## src/rtl/nibble_serial_subtractor_if.sv

```systemverilog
// rtl/nibble_serial_subtractor_if.sv - start/done handshake bundle for the nibble-serial subtractor
interface nibble_serial_subtractor_if #(
    parameter int W = 8
);
    logic         start;
    logic [W-1:0] a;
    logic [W-1:0] b;
    logic         bin;
    logic         busy;
    logic         done;
    logic [W-1:0] diff;
    logic         bout;
    logic         zero;
    logic         ovf;

    modport master (
        output start, a, b, bin,
        input  busy, done, diff, bout, zero, ovf
    );

    modport slave (
        input  start, a, b, bin,
        output busy, done, diff, bout, zero, ovf
    );
endinterface

```

## src/rtl/nibble_serial_subtractor.sv

```systemverilog
// rtl/nibble_serial_subtractor.sv - multi-cycle a - b - bin, one 4-bit borrow-lookahead slice per clock
module nibble_serial_subtractor #(
    parameter int W = 8
) (
    input  logic                       clk,
    input  logic                       reset,
    nibble_serial_subtractor_if.slave  bus
);
    localparam int N  = W / 4;
    localparam int KW = (N > 1) ? $clog2(N) : 1;

    typedef enum logic [1:0] {IDLE, RUN, DONE} state_t;

    state_t        state_q;
    logic [W-1:0]  a_q;
    logic [W-1:0]  b_q;
    logic          a_msb_q;
    logic          b_msb_q;
    logic          borrow_q;
    logic [KW-1:0] k_q;
    logic [W-1:0]  res_q;
    logic          busy_q;
    logic          done_q;
    logic [W-1:0]  diff_q;
    logic          bout_q;
    logic          zero_q;
    logic          ovf_q;

    logic [3:0]    a_s;
    logic [3:0]    b_s;
    logic [3:0]    g;
    logic [3:0]    p;
    logic          c1, c2, c3, c4;
    logic [3:0]    d_s;
    logic [W-1:0]  res_d;

    // Operands shift right each RUN cycle, so the active slice is always bits 3..0.
    always_comb begin
        a_s = a_q[3:0];
        b_s = b_q[3:0];
        g   = ~a_s & b_s;
        p   = ~(a_s ^ b_s);
        c1  = g[0] | (p[0] & borrow_q);
        c2  = g[1] | (p[1] & g[0]) | (p[1] & p[0] & borrow_q);
        c3  = g[2] | (p[2] & g[1]) | (p[2] & p[1] & g[0])
            | (p[2] & p[1] & p[0] & borrow_q);
        c4  = g[3] | (p[3] & g[2]) | (p[3] & p[2] & g[1])
            | (p[3] & p[2] & p[1] & g[0]) | (p[3] & p[2] & p[1] & p[0] & borrow_q);
        d_s   = a_s ^ b_s ^ {c3, c2, c1, borrow_q};
        res_d = (res_q >> 4) | (W'(d_s) << (W - 4));
    end

    always_ff @(posedge clk) begin
        if (reset) begin
            state_q  <= IDLE;
            a_q      <= '0;
            b_q      <= '0;
            a_msb_q  <= 1'b0;
            b_msb_q  <= 1'b0;
            borrow_q <= 1'b0;
            k_q      <= '0;
            res_q    <= '0;
            busy_q   <= 1'b0;
            done_q   <= 1'b0;
            diff_q   <= '0;
            bout_q   <= 1'b0;
            zero_q   <= 1'b0;
            ovf_q    <= 1'b0;
        end else begin
            done_q <= 1'b0;
            case (state_q)
                IDLE, DONE: begin
                    if (bus.start) begin
                        a_q      <= bus.a;
                        b_q      <= bus.b;
                        a_msb_q  <= bus.a[W-1];
                        b_msb_q  <= bus.b[W-1];
                        borrow_q <= bus.bin;
                        k_q      <= '0;
                        res_q    <= '0;
                        busy_q   <= 1'b1;
                        state_q  <= RUN;
                    end else begin
                        state_q  <= IDLE;
                    end
                end
                RUN: begin
                    a_q      <= a_q >> 4;
                    b_q      <= b_q >> 4;
                    borrow_q <= c4;
                    res_q    <= res_d;
                    // Visible outputs only change here, so RUN never exposes a partial difference.
                    if (k_q == KW'(N - 1)) begin
                        state_q <= DONE;
                        busy_q  <= 1'b0;
                        done_q  <= 1'b1;
                        diff_q  <= res_d;
                        bout_q  <= c4;
                        zero_q  <= (res_d == '0);
                        ovf_q   <= (a_msb_q != b_msb_q) && (res_d[W-1] != a_msb_q);
                    end else begin
                        k_q <= k_q + KW'(1);
                    end
                end
                default: begin
                    state_q <= IDLE;
                    busy_q  <= 1'b0;
                end
            endcase
        end
    end

    assign bus.busy = busy_q;
    assign bus.done = done_q;
    assign bus.diff = diff_q;
    assign bus.bout = bout_q;
    assign bus.zero = zero_q;
    assign bus.ovf  = ovf_q;
endmodule

```

## src/flat_wrapper.sv

```systemverilog
// flat-port wrapper written by rule: the top's interface ports become plain ports
module nibble_serial_subtractor_flat 
#(
    parameter int W = 8
)
  (clk, reset, bus_start, bus_a, bus_b, bus_bin, bus_busy, bus_done, bus_diff, bus_bout, bus_zero, bus_ovf);
  nibble_serial_subtractor_if #(.W(W)) bus_i ();
  input  logic clk;
  input  logic reset;
  input wire logic [$bits(bus_i.start)-1:0] bus_start;
  input wire logic [$bits(bus_i.a)-1:0] bus_a;
  input wire logic [$bits(bus_i.b)-1:0] bus_b;
  input wire logic [$bits(bus_i.bin)-1:0] bus_bin;
  output wire logic [$bits(bus_i.busy)-1:0] bus_busy;
  output wire logic [$bits(bus_i.done)-1:0] bus_done;
  output wire logic [$bits(bus_i.diff)-1:0] bus_diff;
  output wire logic [$bits(bus_i.bout)-1:0] bus_bout;
  output wire logic [$bits(bus_i.zero)-1:0] bus_zero;
  output wire logic [$bits(bus_i.ovf)-1:0] bus_ovf;
  assign bus_i.start = bus_start;
  assign bus_i.a = bus_a;
  assign bus_i.b = bus_b;
  assign bus_i.bin = bus_bin;
  assign bus_busy = bus_i.busy;
  assign bus_done = bus_i.done;
  assign bus_diff = bus_i.diff;
  assign bus_bout = bus_i.bout;
  assign bus_zero = bus_i.zero;
  assign bus_ovf = bus_i.ovf;
  nibble_serial_subtractor #(.W(W)) u_core (.clk(clk), .reset(reset), .bus(bus_i));
endmodule
```

## config.mk

```make
export PLATFORM = ihp-sg13g2
export DESIGN_NAME = nibble_serial_subtractor_flat
export DESIGN_NICKNAME = d
export VERILOG_FILES = /design/src/rtl/nibble_serial_subtractor_if.sv /design/src/rtl/nibble_serial_subtractor.sv /design/src/flat_wrapper.sv
export SDC_FILE = /design/constraint.sdc
export NUM_CORES = 1
export LEC_CHECK = 0
export BUFFER_PORTS_ARGS = -buffer_cell sg13g2_buf_2
export CORE_ASPECT_RATIO = 0.75
export CORE_MARGIN = 22
export CORE_UTILIZATION = 53
export DETAILED_ROUTE_END_ITERATION = 8
export PLACE_DENSITY_LB_ADDON = 0.1
export REMOVE_ABC_BUFFERS = 1
export SYNTH_ARGS = -nofsm -noshare
export SYNTH_HDL_FRONTEND = slang
export SYNTH_SLANG_ARGS = --single-unit
export TNS_END_PERCENT = 30
```

## constraint.sdc

```tcl
create_clock -name clk -period 1.29 [get_ports clk]
set_input_delay 0.129 -clock clk [delete_from_list [all_inputs] [get_ports clk]]
set_output_delay 0.129 -clock clk [all_outputs]
set_load 0.01 [all_outputs]
```

==> results by group, run 1 <==
Detailed routing
  • DR iter-0 viols: 90
  • Vias: 1,617
  • Routed Wire Length: 6390 um
  • DRC errors left: 0
  • WL Metal4: 84 um
  • Metal3 routed wirelength: 3070 um
  • Via-per-instance ratio: 5.32
  • DR WL/cell: 21.0 um
  • Metal2 wire length: 3230 um
  • 1st-pass router iterations: 4
  • Final ANT Viol Nets: 0

Setup path
  • Max stage delay on crit path: 0.21 ns
  • Reg2reg setup slack: -0.005 ns
  • Worst setup SP type: flop
  • CP max FO: 4
  • CP cell instances: nand2b_1, a221oi_1, buf_1, o21ai_1, nor4_2, mux2_1, a21oi_2
  • R2R Path Start: u_core.borrow_q$_SDFFE_PP0P_
  • Critical Path Start: u_core.borrow_q$_SDFFE_PP0P_
  • Crit-path slowest cell: mux2_1
  • Crit path capture type: flop
  • Critical Path AT: 1.40 ns
  • Kind of critical path: flop to flop
  • Crit path required time: 1.40 ns
  • R2R cell count: 7

Yosys
  • Register area share after synthesis: 0.544
  • Most used DFF post-synth: dfrbpq_1
  • Post-synth top area share: 0.544
  • Post-Syn Area: 3510 um^2
  • Ys Warns: 1
  • Top post-synthesis cells by area: dfrbpq_1 54%, nor2_1 7.2%, nand2_1 5.8%
  • Cell variety after synth: 27
  • Synth Register Bits: 39
  • Synth area leader: dfrbpq_1
  • Syn avg cell area: 16.6 um^2
  • Commonest cells post-synth: 39 x dfrbpq_1, 35 x nor2_1, 28 x nand2_1
  • Top-count cell post-synth: dfrbpq_1
  • Synth Instances: 212

Timing
  • RSZ-0062 raised after global routing: true
  • Hold Vio Cnt, Final: 0
  • Setup ws final: -0.00532 ns
  • Pins Over Slew Limit: 0
  • Crit path time final: 1.30 ns
  • Clock skew: 0.00376 ns
  • Max_slew headroom: 0.902
  • Period utilization: 1.00
  • Maximum clock rate: 772 MHz
  • Slew at the pin with the worst max-slew slack: 0.247 ns
  • Max-fanout violation count: 0
  • Final setup violation count: 1

Placed design
  • PortBufs: 32
  • RD Place Congestion: 0.493
  • Post-place instance area: 4140 um^2
  • DP HPWL: 5130 um

Clocking
  • CTS H-tree lvls: 3
  • Clk sinks: 39
  • CTS Buf Count: 9
  • CTS tree: built
  • Post-cts sizing count: 0
  • Clock slew at reported path FFs: 0.04 ns
  • Hold Buf Count CTS: 0
  • Root Buffer: buf_4
  • Worst-case clock buffer depth: 2
  • Worst-Skew Late Latency: 0.23 ns

Layout
  • Share of post-route cells with drive strength above 1: 0.151
  • Area growth syn-to-layout: 22.5%
  • Number of diodes: 0
  • Nets: 325
  • Final Cell Area: 4300 um^2

Global route
  • GRT Total Usage: 0.0618
  • First-pass GRT wire length: 10,500 um
  • Vias in the first global route: 1,793
  • Global route total overflow: 0
  • Pin count of the biggest net entering global routing: 9
  • Antenna violations before repair: 0

Min path
  • Worst hold path depth: 3
  • Hold crit path type: input pin to flop
  • Min-Delay Startpoint: bus_b[7]

Floorplanning
  • Initial Utilization: 0.552
  • Core ar.: 6370 um^2
  • Die Height: 115 um
  • Site Rows: 18
  • Full die area: 15,800 um^2
  • N_taps: 0
  • Die W: 138 um
  • Num ports: 33

Power and ir drop
  • LEAKAGE: 0.149 uW
  • P per Cell Area: 618 nW/um^2
  • Final total power: 2660 uW
  • Maximum VDD drop: 0.00811 V

Run status
  • Violations in the final reports: negative setup slack
  • Outcome: finished, violations left

Flow run
  • Max Cap Viol: 0
-- layout by cell type (no fill, tap or decap) --
| master | Yosys | final |
|---|---|---|
| nand2b_1 | 10 | 10 |
| nor4_2 | 1 | 1 |
| xnor2_1 | 5 | 5 |
| a21o_1 | 1 | 1 |
| o21ai_1 | 12 | 12 |
| dfrbpq_1 | 39 | 39 |
| nand3b_1 | 2 | 2 |
| buf_1 | 10 | 22 |
| tiehi | 1 | 39 |
| buf_4 | 1 | 10 |
| a221oi_1 | 2 | 2 |
| and2_1 | 8 | 8 |
| a21oi_1 | 15 | 15 |
| nor3_1 | 10 | 10 |
| nand2_1 | 28 | 28 |
| nor2_1 | 35 | 35 |
| a22oi_1 | 9 | 9 |
| a21oi_2 | 1 | 1 |
| nand3_1 | 3 | 3 |
| xor2_1 | 1 | 1 |
| nor2b_2 | 1 | 1 |
| mux2_1 | 8 | 8 |
| buf_2 | 1 | 33 |
| inv_1 | 3 | 4 |
| nor2b_1 | 3 | 3 |
| nor4_1 | 1 | 1 |
| or4_1 | 1 | 1 |
-- layer usage --
layer / global-route usage / part of all wire / vias up
Metal5: 0 / 0.00078 / -
Metal4: 0.00156 / 0.013 / 2
Metal3: 0.102 / 0.48 / 18
Metal2: 0.151 / 0.51 / 705
Metal1: - / - / 892
-- area by class of cell --
class                           instances  area [um^2]
Clock buffer                            9          131
Clock inverter                          1         5.44
Fill cell                             316         2070
Inverter                                3         16.3
Multi-Input combinational cell        157         1480
Sequential cell                        39         1910
Tie cell                               39          283
Timing Repair Buffer                   56          474
-- worst max-delay path, delay by kind of cell, from the launching register on --
| family | cells | cell delay (ns) |
|---|---|---|
| and+or+nand+nor | 2 | 0.29 |
| DFF | 1 | 0.20 |
| buffers and inverters | 1 | 0.13 |
| muxes | 1 | 0.21 |
| AOI/OAI and AO/OA | 3 | 0.34 |
-- where the power goes --
part	total (uW)	switching (uW)	internal, uW
registers	1760	34.4	1730
clock network	524	266	258
logic	374	204	170
-- cells by family (layout without fill, tap and decap cells) --
| group | Yosys count | after routing | share of synthesized area |
|---|---|---|---|
| buf+inv | 15 | 69 | 0.0320 |
| other cells | 1 | 39 | 0.00207 |
| mux | 8 | 8 | 0.0413 |
| compound gates | 40 | 40 | 0.114 |
| simple gates | 103 | 103 | 0.242 |
| xor+xnor | 6 | 6 | 0.0248 |
| flops | 39 | 39 | 0.544 |
-- flip-flops by register name (all words and copies together), names as in the netlist, 2 cells and up --
| name | cells |
|---|---|
| u_core.b_q | 8 |
| u_core.a_q | 8 |
| u_core.bus.diff | 8 |
| u_core.res_q | 4 |
| u_core.state_q | 2 |
-- final timing paths --
| path | to |
|---|---|
| worst max-delay path | u_core.bus.ovf$_SDFFE_PP0P_ |
| worst min-delay path | u_core.b_msb_q$_SDFFE_PP0P_ |
| worst max register to register | u_core.bus.ovf$_SDFFE_PP0P_ |
| worst min register to register | u_core.bus.bout$_SDFFE_PP0P_ |
-- metrics by stage --
step	setup TNS (ns)	utilization	cells	worst slack, ns	hold slack (ns)
2_1_floorplan	-0.645	-	238	-0.0979	0.182
3_3_place_gp	0	0.651	291	0.0301	0.287
3_5_place_dp	-0.0276	0.651	291	-0.0276	0.292
4_1_cts	0	0.675	304	0.0177	0.0827
5_1_grt	-0.508	0.675	304	-0.119	0.0714
6_report	-0.00532	0.675	304	-0.00532	0.0922
-- repair_timing --
item                       4_1_cts  5_1_grt
pin swaps                        3        0
setup buffers                    3        0
setup endpoints to repair        2        6
cloned                           0        0
No activity file was read; power rests on OpenSTA's default activity.
==> run 2, diff against run 1 <==
--- a/config.mk
+++ b/config.mk
@@ -12,6 +12,7 @@
 export DETAILED_ROUTE_END_ITERATION = 8
 export PLACE_DENSITY_LB_ADDON = 0.1
 export REMOVE_ABC_BUFFERS = 1
+export SKIP_CTS_REPAIR_TIMING = 1
 export SYNTH_ARGS = -nofsm -noshare
 export SYNTH_HDL_FRONTEND = slang
 export SYNTH_SLANG_ARGS = --single-unit
==> results by group, run 2 (same netlist as run 1, synthesis figures left out) <==
Run status
  • Outcome: complete, no violations

Layout
  • Most common cell after layout, fill and taps aside: tiehi
  • Nets: 329
  • Number of diodes: 0
  • Filler cells: 314
  • Area growth syn-to-layout: 23.4%
  • Multi-input gate area: 1480 um^2
  • Most frequent cells in the layout: 39 x tiehi, 37 x dfrbpq_1, 35 x nor2_1
  • Reg area: 1910 um^2
  • Share of post-route cells with drive strength above 1: 0.156
  • Post-Layout Cell Count: 308

Setup path
  • Crit path required time: 1.40 ns
  • Critical Path AT: 1.38 ns
  • Cell count along the critical path: 7
  • Kind of critical path: flop to flop
  • CP max FO: 4
  • WP buf/inv: 1
  • Max stage delay on crit path: 0.21 ns
  • Reg2reg setup slack: 0.02 ns
  • Crit path capture type: flop
  • R2R cell count: 7
  • Top delay family on crit path: simple AND/OR/NAND/NOR gates
  • Crit-path slowest cell: nor4_2
  • Critical Path Sink: u_core.bus.ovf$_SDFFE_PP0P_
  • Critical Path Start: u_core.borrow_q$_SDFFE_PP0P_
  • CP cell instances: nand2b_1, a221oi_1, buf_1, o21ai_1, nor4_2, mux2_1, a21oi_2
  • Worst setup SP type: flop
  • R2R Path Start: u_core.borrow_q$_SDFFE_PP0P_
  • R2r endpoint: u_core.bus.ovf$_SDFFE_PP0P_

Detailed routing
  • Via-per-instance ratio: 5.28
  • Vias: 1,626
  • DRC errors left: 0
  • Final ANT Viol Nets: 0
  • Routed Wire Length: 6460 um
  • DR iter-0 viols: 96
  • DR WL/cell: 21.0 um
  • 1st-pass router iterations: 4

Timing
  • Clock skew: 0.00361 ns
  • Period utilization: 0.984
  • Final setup violation count: 0
  • RSZ-0062 raised after global routing: true
  • Maximum clock rate: 788 MHz
  • Crit path time final: 1.27 ns
  • Hold Vio Cnt, Final: 0
  • Setup ws final: 0.0203 ns
  • Slew at the pin with the worst max-slew slack: 0.249 ns
  • Pins Over Slew Limit: 0
  • Max-fanout violation count: 0
  • Max_slew headroom: 0.901

Clocking
  • CTS H-tree lvls: 3
  • Root Buffer: buf_4
  • CTS Buf Count: 9
  • Worst-Skew Late Latency: 0.23 ns
  • Clk sinks: 39
  • Clock slew at reported path FFs: 0.04 ns
  • Worst-case clock buffer depth: 2
  • CTS tree: built

Power and ir drop
  • Maximum VDD drop: 0.00811 V
  • P per Cell Area: 616 nW/um^2
  • LEAKAGE: 0.148 uW
  • Final total power: 2670 uW

Floorplanning
  • Die Height: 115 um
  • Die W: 138 um
  • Initial Utilization: 0.552
  • Core ar.: 6370 um^2
  • Num ports: 33
  • Site Rows: 18
  • Full die area: 15,800 um^2
  • N_taps: 0

Placed design
  • DP HPWL: 5130 um
  • RD Place Congestion: 0.493
  • Placed Cells: 291
  • Pre-CTS setup slack: -0.0276 ns
  • PortBufs: 32

Global route
  • Vias in the first global route: 1,780
  • Antenna violations before repair: 0
  • GRT Total Usage: 0.0616
  • First-pass GRT wire length: 10,400 um
  • Pin count of the biggest net entering global routing: 9
  • Global route total overflow: 0

Flow run
  • Max Cap Viol: 0

Min path
  • Hold crit path type: input pin to flop
[run 2: worst register-to-register path, delay by kind of cell, from the launching register on]
family / cells / stage delay, ns
and+or+nand+nor: 2 / 0.32
AOI/OAI and AO/OA: 3 / 0.31
muxes: 1 / 0.21
DFF: 1 / 0.20
buffers and inverters: 1 / 0.12
[run 2: area by class of cell]
cell class	count	area share
clock buffer	9	0.0301
clock inverter	1	0.00126
inverter	3	0.00377
multi-input combinational	157	0.342
sequential	39	0.442
tie	39	0.0653
timing repair buffer	60	0.116
[run 2: worst min path at each step]
| stage | start | slack (ns) | end | depth (start not counted) |
|---|---|---|---|---|
| 2_1_floorplan | reset | 0.18 | u_core.a_msb_q$_SDFFE_PP0P_ | 1 |
| 3_3_place_gp | u_core.bus.bout$_SDFFE_PP0P_ | 0.29 | u_core.bus.bout$_SDFFE_PP0P_ | 2 |
| 3_5_place_dp | u_core.bus.diff[4]$_SDFFE_PP0P_ | 0.29 | u_core.bus.diff[4]$_SDFFE_PP0P_ | 2 |
| 4_1_cts | bus_b[7] | 0.08 | u_core.b_msb_q$_SDFFE_PP0P_ | 3 |
| 5_1_grt | bus_b[4] | 0.07 | u_core.b_q[4]$_SDFFE_PP0P_ | 3 |
| 6_report | reset | 0.09 | u_core.res_q[4]$_SDFFE_PP0P_ | 2 |
[run 2: through the flow]
| stage | setup TNS [ns] | utilization | hold slack [ns] | cell area, um^2 |
|---|---|---|---|---|
| after floorplan | -0.645 | - | 0.182 | 3690 |
| after global placement | 0 | 0.651 | 0.287 | 4140 |
| after detailed placement | -0.0276 | 0.651 | 0.292 | 4140 |
| after CTS | -0.0699 | 0.672 | 0.0827 | 4280 |
| after global routing | -0.340 | 0.681 | 0.0714 | 4330 |
| final | 0 | 0.681 | 0.0862 | 4330 |
[run 2: routing by layer]
layer / track usage / vias to the layer above / wire length (um)
Metal1: - / 900 / -
Metal2: 0.150 / 712 / 3290
Metal3: 0.102 / 14 / 3090
Metal4: 0.00156 / 0 / 80
Metal5: 0 / - / 0
[run 2: report_power, final]
group / internal (uW) / switching (uW)
sequential: 1730 / 34.2
clock: 258 / 268
combinational: 174 / 208
total: 2160 / 510
==> run 3, diff against run 2 <==
--- a/config.mk
+++ b/config.mk
@@ -5,7 +5,7 @@
 export SDC_FILE = /design/constraint.sdc
 export NUM_CORES = 1
 export LEC_CHECK = 0
-export BUFFER_PORTS_ARGS = -buffer_cell sg13g2_buf_2
+export BUFFER_PORTS_ARGS = -buffer_cell sg13g2_buf_4
 export CORE_ASPECT_RATIO = 0.75
 export CORE_MARGIN = 22
 export CORE_UTILIZATION = 53
==> results by group, run 3 (same netlist as run 1, synthesis figures left out) <==
Run status
  • Outcome: finished, violations left
  • Violations in the final reports: negative setup slack

Setup path
  • CP max FO: 4
  • Kind of critical path: flop to flop
  • Reg2reg setup slack: -0.05 ns
  • R2r endpoint: u_core.bus.ovf$_SDFFE_PP0P_
  • Crit path capture type: flop
  • Critical Path AT: 1.43 ns
  • R2R Path Start: u_core.borrow_q$_SDFFE_PP0P_
  • Worst setup SP type: flop
  • Crit path required time: 1.39 ns
  • R2R cell count: 8

Power and ir drop
  • Maximum VDD drop: 0.00698 V
  • P per Cell Area: 594 nW/um^2
  • LEAKAGE: 0.138 uW

Timing
  • Setup ws final: -0.0487 ns
  • Max_slew headroom: 0.917
  • Hold WS: 0.0795 ns
  • Slew at the pin with the worst max-slew slack: 0.208 ns
  • Period utilization: 1.04
  • Maximum clock rate: 747 MHz
  • Final setup violation count: 5
  • RSZ-0062 raised after global routing: true
  • Hold Vio Cnt, Final: 0
  • Max-fanout violation count: 0
  • Crit path time final: 1.34 ns
  • Clock skew: 0.00597 ns
  • Pins Over Slew Limit: 0

Global route
  • Antenna violations before repair: 0
  • First-pass GRT wire length: 10,700 um
  • Metal3 Use GR: 0.0991
  • Routing usage on Metal2: 0.154
  • Vias in the first global route: 1,734
  • GRT Total Usage: 0.0616
  • Pin count of the biggest net entering global routing: 9
  • GRT Max-Usage Layer: Metal2
  • Grt Metal4 use: 0.00249
  • Global route total overflow: 0

Floorplanning
  • Die W: 138 um
  • Initial Utilization: 0.552
  • N_taps: 0
  • Site Rows: 18
  • Full die area: 15,800 um^2
  • Core ar.: 6370 um^2
  • Die Height: 115 um
  • Num ports: 33

Min path
  • Min-Delay Startpoint: reset
  • Worst hold path depth: 2
  • Hold crit path type: input pin to flop
  • Hold endpoint: u_core.res_q[5]$_SDFFE_PP0P_

Layout
  • Final Cell Area: 4600 um^2
  • Most common cell after layout, fill and taps aside: buf_4
  • Number of diodes: 0
  • Area growth syn-to-layout: 31.1%
  • Share of post-route cells with drive strength above 1: 0.173
  • Nets: 339
  • Most frequent cells in the layout: 41 x buf_4, 39 x tiehi, 35 x nor2_1
  • Post-Layout Cell Count: 318

Detailed routing
  • DR WL/cell: 21.4 um
  • DRC errors left: 0
  • Final ANT Viol Nets: 0
  • Routed Wire Length: 6800 um
  • DR iter-0 viols: 75
  • Vias: 1,672
  • Via-per-instance ratio: 5.26
  • 1st-pass router iterations: 4

Flow run
  • Max Cap Viol: 0

Clocking
  • Clk sinks: 39
  • Root Buffer: buf_4
  • Worst-Skew Late Latency: 0.22 ns
  • Worst-case clock buffer depth: 2
  • CTS H-tree lvls: 3
  • CTS tree: built
  • CTS Buf Count: 9
  • Clock slew at reported path FFs: 0.04 ns

Placed design
  • PortBufs: 32
  • DP HPWL: 5270 um
  • Placed Cells: 296
  • RD Place Congestion: 0.494
  • Post-place instance area: 4350 um^2
## run 3: changes by cell type in the layout (fill, tap and decap cells not counted), sizes merged
cell,previous run,this run
buf,69,79
## run 3: how the worst max path moves through the flow
stage                                               from                            to  slack, ns  cells after the start
after floorplan           u_core.state_q[0]$_SDFFE_PP0P_  u_core.bus.zero$_SDFFE_PP0P_       -0.1                      5
after global placement        u_core.a_q[3]$_SDFFE_PP0P_   u_core.bus.ovf$_SDFFE_PP0P_       0.08                      6
after detailed placement      u_core.a_q[0]$_SDFFE_PP0P_  u_core.bus.zero$_SDFFE_PP0P_     -0.005                      7
after CTS                     u_core.a_q[0]$_SDFFE_PP0P_  u_core.bus.zero$_SDFFE_PP0P_      -0.03                      7
after global routing        u_core.borrow_q$_SDFFE_PP0P_   u_core.bus.ovf$_SDFFE_PP0P_      -0.12                      8
final                       u_core.borrow_q$_SDFFE_PP0P_   u_core.bus.ovf$_SDFFE_PP0P_      -0.05                      8
## run 3: area by class of cell
cell class	count	area (um^2)
tie	39	283
multi-input combinational	157	1490
clock inverter	1	5.44
clock buffer	9	131
inverter	3	18.1
timing repair buffer	70	762
fill	297	1760
sequential	39	1920
## run 3: stage by stage
stage | TNS [ns] | setup WS [ns] | total power (uW) | utilization
finish | -0.113 | -0.0487 | 2730 | 0.723
global route | -0.624 | -0.120 | 2850 | 0.723
CTS | -0.0578 | -0.0332 | 2690 | 0.704
detailed placement | -0.00461 | -0.00461 | 2160 | 0.683
global placement | 0 | 0.0797 | 2160 | 0.683
floorplan | -0.645 | -0.0979 | 2020 | -
## run 3: power breakdown
| group | switching [uW] | total, uW | internal (uW) |
|---|---|---|---|
| Clock | 268 | 526 | 258 |
| Combinational | 220 | 439 | 219 |
| Sequential | 38.7 | 1770 | 1730 |
## run 3: worst max-delay path, cell delays in order (launching register included)
cell	delay, ns
dfrbpq_2	0.19
nand2b_1	0.10
a221oi_1	0.18
buf_2	0.15
o21ai_1	0.08
nor4_2	0.16
buf_2	0.12
mux2_1	0.18
a21oi_2	0.06
## run 3: metal layers
layer | routed length (um) | part of all wire
Metal2 | 3510 | 0.52
Metal3 | 3050 | 0.45
Metal4 | 238 | 0.035
Metal5 | 5 | 0.00073
